$ cat config.mk
export PLATFORM = ihp-sg13g2
export DESIGN_NAME = fb_wr_ctrl
export DESIGN_NICKNAME = d
export VERILOG_FILES = /design/src/rtl/fb_wr_ctrl.sv
export SDC_FILE = /design/constraint.sdc
export NUM_CORES = 1
export LEC_CHECK = 0
export BUFFER_PORTS_ARGS = -buffer_cell sg13g2_buf_2
export CAP_MARGIN = 25
export CORE_MARGIN = 20
export CORE_UTILIZATION = 45
export DETAILED_ROUTE_END_ITERATION = 8
export PLACE_DENSITY = 0.66
export SLEW_MARGIN = 25
export SYNTH_ARGS = -nofsm -noshare
export SYNTH_HDL_FRONTEND = slang
export SYNTH_SLANG_ARGS = --single-unit
export TNS_END_PERCENT = 20
$ cat constraint.sdc
create_clock -name clk -period 1.8 [get_ports clk]
set_clock_uncertainty 0.1 [all_clocks]
set_input_delay 0.18 -clock clk [delete_from_list [all_inputs] [get_ports clk]]
set_output_delay 0.18 -clock clk [all_outputs]
set_load 0.02 [all_outputs]
$ cat src/rtl/fb_wr_ctrl.sv
// fb_wr_ctrl: pixel stream to BRAM frame writer with FIFO, SOF resync, overflow and optional ping-pong (FB_DOUBLE_BUF_EN)
module fb_wr_ctrl #(
  parameter int PIX_W      = 8,
  parameter int H_RES      = 640,
  parameter int V_RES      = 480,
  parameter int ADDR_W     = 20,
  parameter int FIFO_DEPTH = 4
) (
  input  logic              clk,
  input  logic              rst,
  input  logic [PIX_W-1:0]  pixel_i,
  input  logic              pixel_en_i,
  input  logic              sof_i,
  output logic              pixel_rdy_o,
  input  logic              hold_i,
  output logic              ena_o,
  output logic              wea_o,
  output logic [ADDR_W-1:0] addra_o,
  output logic [PIX_W-1:0]  d2mema_o,
  output logic              frame_done_o,
  output logic              rd_buf_sel_o,
  output logic              resync_o,
  output logic              ovf_o
);
  localparam int FRAME_PIX = H_RES * V_RES;
  localparam int FA_W = $clog2(FIFO_DEPTH);
  localparam logic [ADDR_W-1:0] LAST = ADDR_W'(FRAME_PIX - 1);
  localparam logic [ADDR_W-1:0] FP_A = ADDR_W'(FRAME_PIX);
  typedef enum logic [1:0] {IDLE, WR, SWAP} state_t;
  state_t state_q, state_d;
  logic [PIX_W:0] fifo_q [FIFO_DEPTH];
  logic [FA_W-1:0] wr_ptr_q, wr_ptr_d, rd_ptr_q, rd_ptr_d;
  logic [FA_W:0] cnt_q, cnt_d;
  logic [ADDR_W-1:0] pix_cnt_q, pix_cnt_d, addr_q, addr_d, base;
  logic [PIX_W-1:0] data_q, data_d, head_pix;
  logic we_q, we_d, resync_q, resync_d, ovf_q, ovf_d, wr_buf_q, wr_buf_d, rd_buf_q, rd_buf_d;
  logic empty, full, push, pop, head_sof, resync, last;
  always_comb begin
    empty = cnt_q == '0;
    full = cnt_q == (FA_W+1)'(FIFO_DEPTH);
    push = pixel_en_i & !full;
    // IDLE pops too, so a pixel reaches BRAM two cycles after acceptance
    pop = (state_q != SWAP) & !empty & !hold_i;
    {head_sof, head_pix} = fifo_q[rd_ptr_q];
    wr_ptr_d = wr_ptr_q + FA_W'(push);
    rd_ptr_d = rd_ptr_q + FA_W'(pop);
    cnt_d = cnt_q + (FA_W+1)'(push) - (FA_W+1)'(pop);
    resync = pop & head_sof & (pix_cnt_q != '0);
    last = pop & !resync & (pix_cnt_q == LAST);
`ifdef FB_DOUBLE_BUF_EN
    base = wr_buf_q ? FP_A : '0;
    wr_buf_d = (state_q == SWAP) ? !wr_buf_q : wr_buf_q;
    rd_buf_d = (state_q == SWAP) ? wr_buf_q : rd_buf_q;
`else
    base = '0;
    wr_buf_d = 1'b0;
    rd_buf_d = 1'b0;
`endif
    addr_d = pop ? base + (resync ? '0 : pix_cnt_q) : addr_q;
    data_d = pop ? head_pix : data_q;
    we_d = pop;
    resync_d = resync;
    ovf_d = ovf_q | (pixel_en_i & full);
    // the counter parks at the last index until SWAP clears it
    pix_cnt_d = (state_q == SWAP) ? '0 : resync ? ADDR_W'(1) : (pop & !last) ? pix_cnt_q + ADDR_W'(1) : pix_cnt_q;
    state_d = (state_q == SWAP) ? ((!empty && !hold_i) ? WR : IDLE) : last ? SWAP : pop ? WR : IDLE;
  end
  always_ff @(posedge clk) begin
    if (push) fifo_q[wr_ptr_q] <= {sof_i, pixel_i};
    if (rst) begin
      state_q <= IDLE;
      wr_ptr_q <= '0;
      rd_ptr_q <= '0;
      cnt_q <= '0;
      pix_cnt_q <= '0;
      addr_q <= '0;
      data_q <= '0;
      we_q <= 1'b0;
      resync_q <= 1'b0;
      ovf_q <= 1'b0;
      wr_buf_q <= 1'b0;
      rd_buf_q <= 1'b0;
    end else begin
      state_q <= state_d;
      wr_ptr_q <= wr_ptr_d;
      rd_ptr_q <= rd_ptr_d;
      cnt_q <= cnt_d;
      pix_cnt_q <= pix_cnt_d;
      addr_q <= addr_d;
      data_q <= data_d;
      we_q <= we_d;
      resync_q <= resync_d;
      ovf_q <= ovf_d;
      wr_buf_q <= wr_buf_d;
      rd_buf_q <= rd_buf_d;
    end
  end
  assign pixel_rdy_o = !full;
  assign ena_o = we_q;
  assign wea_o = we_q;
  assign addra_o = addr_q;
  assign d2mema_o = data_q;
  assign frame_done_o = state_q == SWAP;
  assign rd_buf_sel_o = rd_buf_q;
  assign resync_o = resync_q;
  assign ovf_o = ovf_q;
endmodule

==> impl_metrics.yaml, run 1 <==
detailed_routing:
  wl_metal4_um: 209
  wl_metal3_um: 6190
  drt-initial-drc-count: 122
  via_per_inst: 5.40
  drc_errors: 0
  num_vias: 3071
  wl_metal2_um: 6950
  detail_route.wl_per_cell_um: 23.4
  wirelength_um: 13300
  ant_nets: 0
  drt-pass1-iter-count: 4
clock_network:
  cts-htree-levels: 4
  cts_tree: "built"
  cts_hold_buf: 12
  cts-root-buf: "buf_4"
  cts.sinks: 96
  postCtsResizedCells: 0
  post_cts.repair.setup_buffers: 0
  clk_latency_ps: 330
  numCtsBuffers: 17
  cts.clk_slew.worst_paths_ps: 40
  clockBufferDepth: 2
placement:
  gp_congestion: 0.517
  place_ws_ps: 199
  io_buffers: 46
  hpwl_um: 10300
final_layout:
  n_antenna_cell: 0
  multi_input_area_mm2: 0.00309
  fillerInstances: 926
  syn_to_final_growth_pct: 21.5
  drive_gt1_frac: 0.139
  layout_common_cells: "dfrbpq_1, tiehi, nand2_1"
  nNetsFinal: 584
  register_area_mm2: 0.00470
yosys:
  syn_area_mm2: 0.00802
  ys.flop_type: "dfrbpq_1"
  syn-mean-instance-area_um2: 20.5
  ys_seq_elements: 96
  ys_seq_area_frac: 0.586
  ys.warnings.count: 1
  ys_types: 34
  syn_inst: 392
floorplanning:
  dieArea_mm2: 0.0301
  start_util: 0.470
  nWellTaps: 0
  core_area_mm2: 0.0171
  num_rows: 34
  io_pins: 48
  die_y_um: 174
  die_w_um: 174
sta:
  hold_viol_final: 0
  tightest_slew_ps: 344
  fmax_mhz: 615
  tns_ps: 0
  rsz0062_at_grt: "no"
  slew_headroom: 0.863
  period_minus_slack_ps: 1630
  worst_slack_ps: 174
  setup_viol: 0
  slew_viol_final: 0
  drv_fanout: 1
  min_period_over_period: 0.903
critical_path:
  endpoint_kind: "register"
  required_ps: 1920
  critPathMaxFanout: 8
  path_class: "reg -> reg"
  cp-start-kind: "register"
  arrival_ps: 1740
grt:
  grt_pass1_vias: 3283
  grt_start_max_net_pins: 17
  grt_pass1_wl_um: 21400
  grt_overflow: 0
  track_usage: 0.0620
  antenna_found_initial: 0
power_and_ir_drop:
  finalPower_mw: 5.46
  p_leak_nw: 505
  peakVddDrop_mv: 4.61
  power.density_mw_per_mm2: 560
flow_run:
  maxCapViolCount: 0
status:
  violations: "fanout limit"
  status: "finished, violations left"
min_path:
  hp-class: "reg -> reg"
## logic make-up after synthesis
logic type	share of synthesized area
AOI/OAI and AO/OA	0.0649
other	0.00181
DFF	0.586
xor gates and xnor gates	0.0289
muxes	0.124
buffers and inverters	0.0269
and+or+nand+nor	0.167
## critical path, stage by stage (launching register included)
cell	delay (ps)
dfrbpq_1	230
nor3_1	200
or3_1	240
buf_1	230
buf_1	230
nor3_1	70
o21ai_1	90
and3_1	130
## Yosys cell counts, types with 4 or more instances
cell type,number,share of area
xnor2_1,10,0.018
mux2_1,36,0.081
dfrbpq_1,96,0.59
a21oi_2,5,0.0090
nand4_1,6,0.0081
a21oi_1,37,0.042
buf_1,19,0.017
nand3b_1,4,0.0063
nor2b_1,4,0.0045
inv_1,5,0.0034
xor2_1,6,0.011
nor2_1,24,0.022
o21ai_1,11,0.012
or3_2,4,0.0072
nand3_1,8,0.0090
nor3_1,7,0.0079
nand2_1,66,0.060
nor4_1,6,0.0081
mux4_1,9,0.043
## metrics by stage
| step | area (µm²) | util | std cells | hold WS, ps |
|---|---|---|---|---|
| CTS | 9750 | 0.571 | 569 | 195 |
| floorplan | 8710 | - | 487 | 141 |
| detailed placement | 9160 | 0.536 | 540 | 185 |
| finish | 9750 | 0.571 | 569 | 190 |
| global placement | 9160 | 0.536 | 540 | 173 |
| global route | 9750 | 0.571 | 569 | 216 |
## layout make-up
class                           count  share of cell area
Sequential cell                    96               0.482
Multi-Input combinational cell    266               0.317
Timing Repair Buffer               88              0.0854
Tie cell                           97              0.0722
Clock buffer                       17              0.0402
Inverter                            5             0.00279
## sequential cells by signal, summed over array words and instances, names as in the netlist, 2 cells and up
signal / count
addra_o: 20
cnt_q: 3
d2mema_o: 8
fifo_q: 36
pix_cnt_q: 20
rd_ptr_q: 2
state_q: 2
wr_ptr_q: 2
## per-layer routing
metal / vias to the layer above / share of wire / global-route usage
Metal1: 1699 / - / -
Metal2: 1343 / 0.52 / 0.150
Metal3: 29 / 0.46 / 0.103
Metal4: 0 / 0.016 / 0.000448
Metal5: - / 0 / 0
## final timing paths
check | to | slack, ps | cells after the start | start
max | cnt_q[1] | 170 | 7 | cnt_q[0]
min | ovf_o | 190 | 2 | ovf_o
max reg2reg | cnt_q[1] | 170 | 7 | cnt_q[0]
min reg2reg | ovf_o | 190 | 2 | ovf_o
## where the power goes
| part | switching (mW) | internal, mW |
|---|---|---|
| clock network | 0.503 | 0.670 |
| registers | 0.143 | 3.35 |
| logic | 0.377 | 0.414 |
| total | 1.02 | 4.43 |
Note: power is estimated with default switching activity, not from simulation.
==> inputs of run 2 (changes only) <==
CAP_MARGIN = unset   (was 25)
CORE_UTILIZATION = 40   (was 45)
PLACE_DENSITY = unset   (was 0.66)
==> impl_metrics.yaml, run 2 (synthesized netlist as in run 1, its figures left out) <==
floorplanning:
  start_util: 0.418
  die_y_um: 182
  die_w_um: 182
  core_area_mm2: 0.0192
  io_pins: 48
  dieArea_mm2: 0.0330
  nWellTaps: 0
  num_rows: 36
power_and_ir_drop:
  power.density_mw_per_mm2: 617
  peakVddDrop_mv: 10.3
  p_leak_nw: 634
final_layout:
  top_register: "fifo_q"
  multi_input_area_mm2: 0.00309
  final_area_mm2: 0.0101
  post-route-util: 0.526
  syn_to_final_growth_pct: 25.8
  register_area_mm2: 0.00470
  fillerInstances: 1027
  largest_reg_flops: 36
  layout_common_cells: "dfrbpq_1, tiehi, nand2_1"
  nNetsFinal: 583
  drive_gt1_frac: 0.141
  n_antenna_cell: 0
status:
  violations: "fanout limit"
  status: "finished, violations left"
critical_path:
  cpMostUsedCell: "nand4_1"
  critPathMaxFanout: 7
  required_ps: 1870
  reg2reg_from: "pix_cnt_q[0]"
  path_class: "reg -> reg"
  crit_cells: 7
  critPathTopFamily: "simple AND/OR/NAND/NOR gates"
  cpPeakStageDelay_ps: 250
  crit_path_top_delay_cell: "nor4_2"
  worstSetupStartpoint: "pix_cnt_q[0]"
  timing.rr.end: "pix_cnt_q[19]"
  reg2regPathDepth: 7
  cp-start-kind: "register"
  cp-endpoint: "pix_cnt_q[19]"
  r2r_slack_ps: 130
  critPathBufInv: 1
  crit_chain: "and4_1 > nand4_1 > buf_1 > nor4_2 > nand4_1 > xor2_1 > nor2_1"
  endpoint_kind: "register"
  arrival_ps: 1740
sta:
  rsz0062_at_grt: "no"
  hold_ws_ps: 16.7
  min_period_over_period: 0.925
  fmax_mhz: 600
  slew_headroom: 0.851
  setup_viol: 0
  slew_viol_final: 0
  drv_fanout: 1
  hold_viol_final: 0
  tightest_slew_ps: 373
  tns_ps: 0
  period_minus_slack_ps: 1670
clock_network:
  cts.sinks: 96
  post_cts.repair.setup_buffers: 0
  cts-root-buf: "buf_8"
  cts_hold_buf: 11
  cts_tree: "built"
  postCtsResizedCells: 0
  clockBufferDepth: 2
  cts-htree-levels: 4
  numCtsBuffers: 17
  clk_latency_ps: 290
  cts.clk_slew.worst_paths_ps: 30
detailed_routing:
  drt-pass1-iter-count: 4
  drt-initial-drc-count: 146
  drc_errors: 0
  num_vias: 3123
  via_per_inst: 5.50
  detail_route.wl_per_cell_um: 23.6
  wirelength_um: 13400
  ant_nets: 0
grt:
  grt_overflow: 0
  grt_pass1_wl_um: 21700
  track_usage: 0.0569
  grt_pass1_vias: 3350
  antenna_found_initial: 0
  grt_start_max_net_pins: 17
placement:
  io_buffers: 46
  placed_area_mm2: 0.00916
  gp_congestion: 0.506
  hpwl_um: 10400
min_path:
  hp-class: "in -> reg"
flow_run:
  maxCapViolCount: 0
## run 2: metal layers
layer | global-route usage | wire [µm] | vias to the layer above
Metal5 | 0 | 0 | -
Metal4 | 0.000946 | 214 | 0
Metal3 | 0.0909 | 5970 | 49
Metal2 | 0.142 | 7230 | 1374
Metal1 | - | - | 1700
## run 2: layout make-up
class	count	area share
tie cells	97	0.0698
clock buffers	17	0.0743
flip-flops and latches	96	0.466
inverters	5	0.00270
multi-input cells	266	0.306
repair buffers	87	0.0811
## run 2: per-stage QoR
step | setup WS (ps) | std cells | power [mW]
after floorplan | 279 | 487 | 4.07
after global placement | 233 | 540 | 4.27
after detailed placement | 162 | 540 | 4.30
after CTS | 144 | 568 | 6.28
after global routing | 11.9 | 568 | 6.46
final | 134 | 568 | 6.23
## run 2: worst reg2reg max path, stage delays in order, from the launching register on
cell and delay [ps]:
dfrbpq_1 240, and4_1 200, nand4_1 180, buf_1 150, nor4_2 250, nand4_1 210
xor2_1 140, nor2_1 60
## run 2: how the worst min path moves through the flow
stage | from | to | slack [ps] | depth (start not counted)
after floorplan | hold_i | state_q[0] | 140 | 1
after global placement | ovf_o | ovf_o | 170 | 2
after detailed placement | ovf_o | ovf_o | 180 | 2
after CTS | pixel_i[6] | fifo_q[3][6] | 5 | 2
after global routing | pixel_i[6] | fifo_q[3][6] | 6 | 2
final | pixel_i[6] | fifo_q[3][6] | 20 | 2
## run 2: where the power goes
part,internal [mW],switching [mW],total (mW)
Combinational,0.411,0.369,0.780
Clock,1.33,0.621,1.95
Sequential,3.36,0.145,3.50
==> inputs of run 3 (changes only) <==
BUFFER_PORTS_ARGS = unset   (was -buffer_cell sg13g2_buf_2)
DONT_BUFFER_PORTS = 1   (was unset)
==> impl_metrics.yaml, run 3 (synthesized netlist as in run 1, its figures left out) <==
critical_path:
  cpPeakStageDelay_ps: 300
  critPathMaxFanout: 6
  crit_path_top_delay_cell: "nor4_2"
  crit_chain: "and4_1 > nand4_1 > nor4_2 > and2_2 > buf_1 > or3_2 > a21oi_2"
  arrival_ps: 1760
  reg2regPathDepth: 7
  required_ps: 1870
  path_class: "reg -> reg"
  cp-start-kind: "register"
  endpoint_kind: "register"
clock_network:
  postCtsResizedCells: 0
  cts.clk_slew.worst_paths_ps: 30
  cts-root-buf: "buf_8"
  clk_latency_ps: 300
  cts_tree: "built"
  numCtsBuffers: 17
  cts-htree-levels: 4
  cts.sinks: 96
  post_cts.repair.setup_buffers: 0
  clockBufferDepth: 2
sta:
  period_minus_slack_ps: 1680
  setup_viol: 0
  fmax_mhz: 594
  min_period_over_period: 0.935
  slew_headroom: 0.827
  hold_viol_final: 0
  tns_ps: 0
  rsz0062_at_grt: "no"
  slew_viol_final: 0
  tightest_slew_ps: 434
  hold_ws_ps: 40.0
  drv_fanout: 1
final_layout:
  top_register: "fifo_q"
  largest_reg_flops: 36
  layout_common_cells: "dfrbpq_1, tiehi, nand2_1"
  syn_to_final_growth_pct: 21.5
  final_area_mm2: 0.00975
  register_area_mm2: 0.00470
  drive_gt1_frac: 0.0718
  n_antenna_cell: 0
  multi_input_area_mm2: 0.00309
  fillerInstances: 1074
  nNetsFinal: 544
power_and_ir_drop:
  power_frac_seq: 0.569
  finalPower_mw: 6.22
  comb_power_share: 0.117
  p_int_mw: 5.09
  p_switching_mw: 1.14
  p_leak_nw: 643
  peakVddDrop_mv: 15.6
  switching_share: 0.183
  power.density_mw_per_mm2: 639
  pwr-share-clk: 0.314
detailed_routing:
  detail_route.wl_per_cell_um: 25.4
  drc_errors: 0
  wl_metal3_um: 5830
  drt-pass1-iter-count: 4
  ant_nets: 0
  top_layer: "Metal4"
  wl_metal2_um: 7400
  via_per_inst: 5.57
  num_vias: 2948
  drt-initial-drc-count: 112
  wirelength_um: 13400
  wl_metal4_um: 218
floorplanning:
  nWellTaps: 0
  num_rows: 36
  io_pins: 48
  die_y_um: 182
  start_util: 0.418
  dieArea_mm2: 0.0330
  die_w_um: 182
  core_area_mm2: 0.0192
placement:
  hpwl_um: 10100
  gp_congestion: 0.485
  placed_area_mm2: 0.00878
  io_buffers: 0
status:
  violations: "fanout limit"
  status: "finished, violations left"
min_path:
  hp-class: "in -> reg"
  min_delay_path_depth: 3
grt:
  grt_pass1_wl_um: 21000
  track_usage: 0.0564
  grt_pass1_vias: 3118
  antenna_found_initial: 0
  grt_start_max_net_pins: 24
  grt_overflow: 0
flow_run:
  maxCapViolCount: 0
==> run 3: cell count changes in the layout (fill, tap and decap cells not counted) <==
cell           delta
buf_1             +2
buf_2            -43
buf_4             +1
dlygate4sd3_1     +1
==> run 3: cell type report <==
type                            instances  share of cell area
Timing Repair Buffer                   48              0.0486
Tie cell                               97              0.0722
Inverter                                5             0.00279
Sequential cell                        96               0.483
Clock buffer                           17              0.0769
Multi-Input combinational cell        266               0.317
==> run 3: path summary, 6_finish.rpt <==
kind                     start             to  slack, ps
hold reg to reg   fifo_q[1][7]   fifo_q[1][7]        220
setup / recovery  pix_cnt_q[2]  pix_cnt_q[11]        120
hold / removal          hold_i     addra_o[2]         40
setup reg to reg  pix_cnt_q[2]  pix_cnt_q[11]        120
==> run 3: through the flow <==
| step | instances | setup slack [ps] | util |
|---|---|---|---|
| after floorplan | 487 | 279 | - |
| after global routing | 529 | 45.4 | 0.508 |
| after CTS | 526 | 124 | 0.506 |
| after detailed placement | 497 | 137 | 0.457 |
| after global placement | 497 | 207 | 0.457 |
| final | 529 | 117 | 0.508 |
==> run 3: power groups by stage <==
stage / Clock (mW) / Sequential (mW) / Combinational (mW)
finish: 1.96 / 3.54 / 0.729
detailed placement: 0 / 3.57 / 0.698
floorplan: 0 / 3.50 / 0.576
global placement: 0 / 3.55 / 0.689
global route: 2.07 / 3.58 / 0.802
CTS: 1.99 / 3.55 / 0.729
==> run 3: layer usage <==
| layer | vias up | GRT usage |
|---|---|---|
| Metal5 | - | 0 |
| Metal4 | 0 | 0.00108 |
| Metal3 | 36 | 0.0891 |
| Metal2 | 1281 | 0.142 |
| Metal1 | 1631 | - |
==> run 3: what timing repair did <==
action | 4_1_cts | 5_1_grt
endpoints found under the hold margin | 61 | 0
hold buffers | 12 | 0
setup endpoints to repair | 0 | 0
==> run 3: critical path: cells and delay by family, from the launching register on <==
kind                   cells  cell delay (ps)
AOI/OAI and AO/OA          1               50
buffers and inverters      1              140
DFF                        1              230
and+or+nand+nor            5             1040
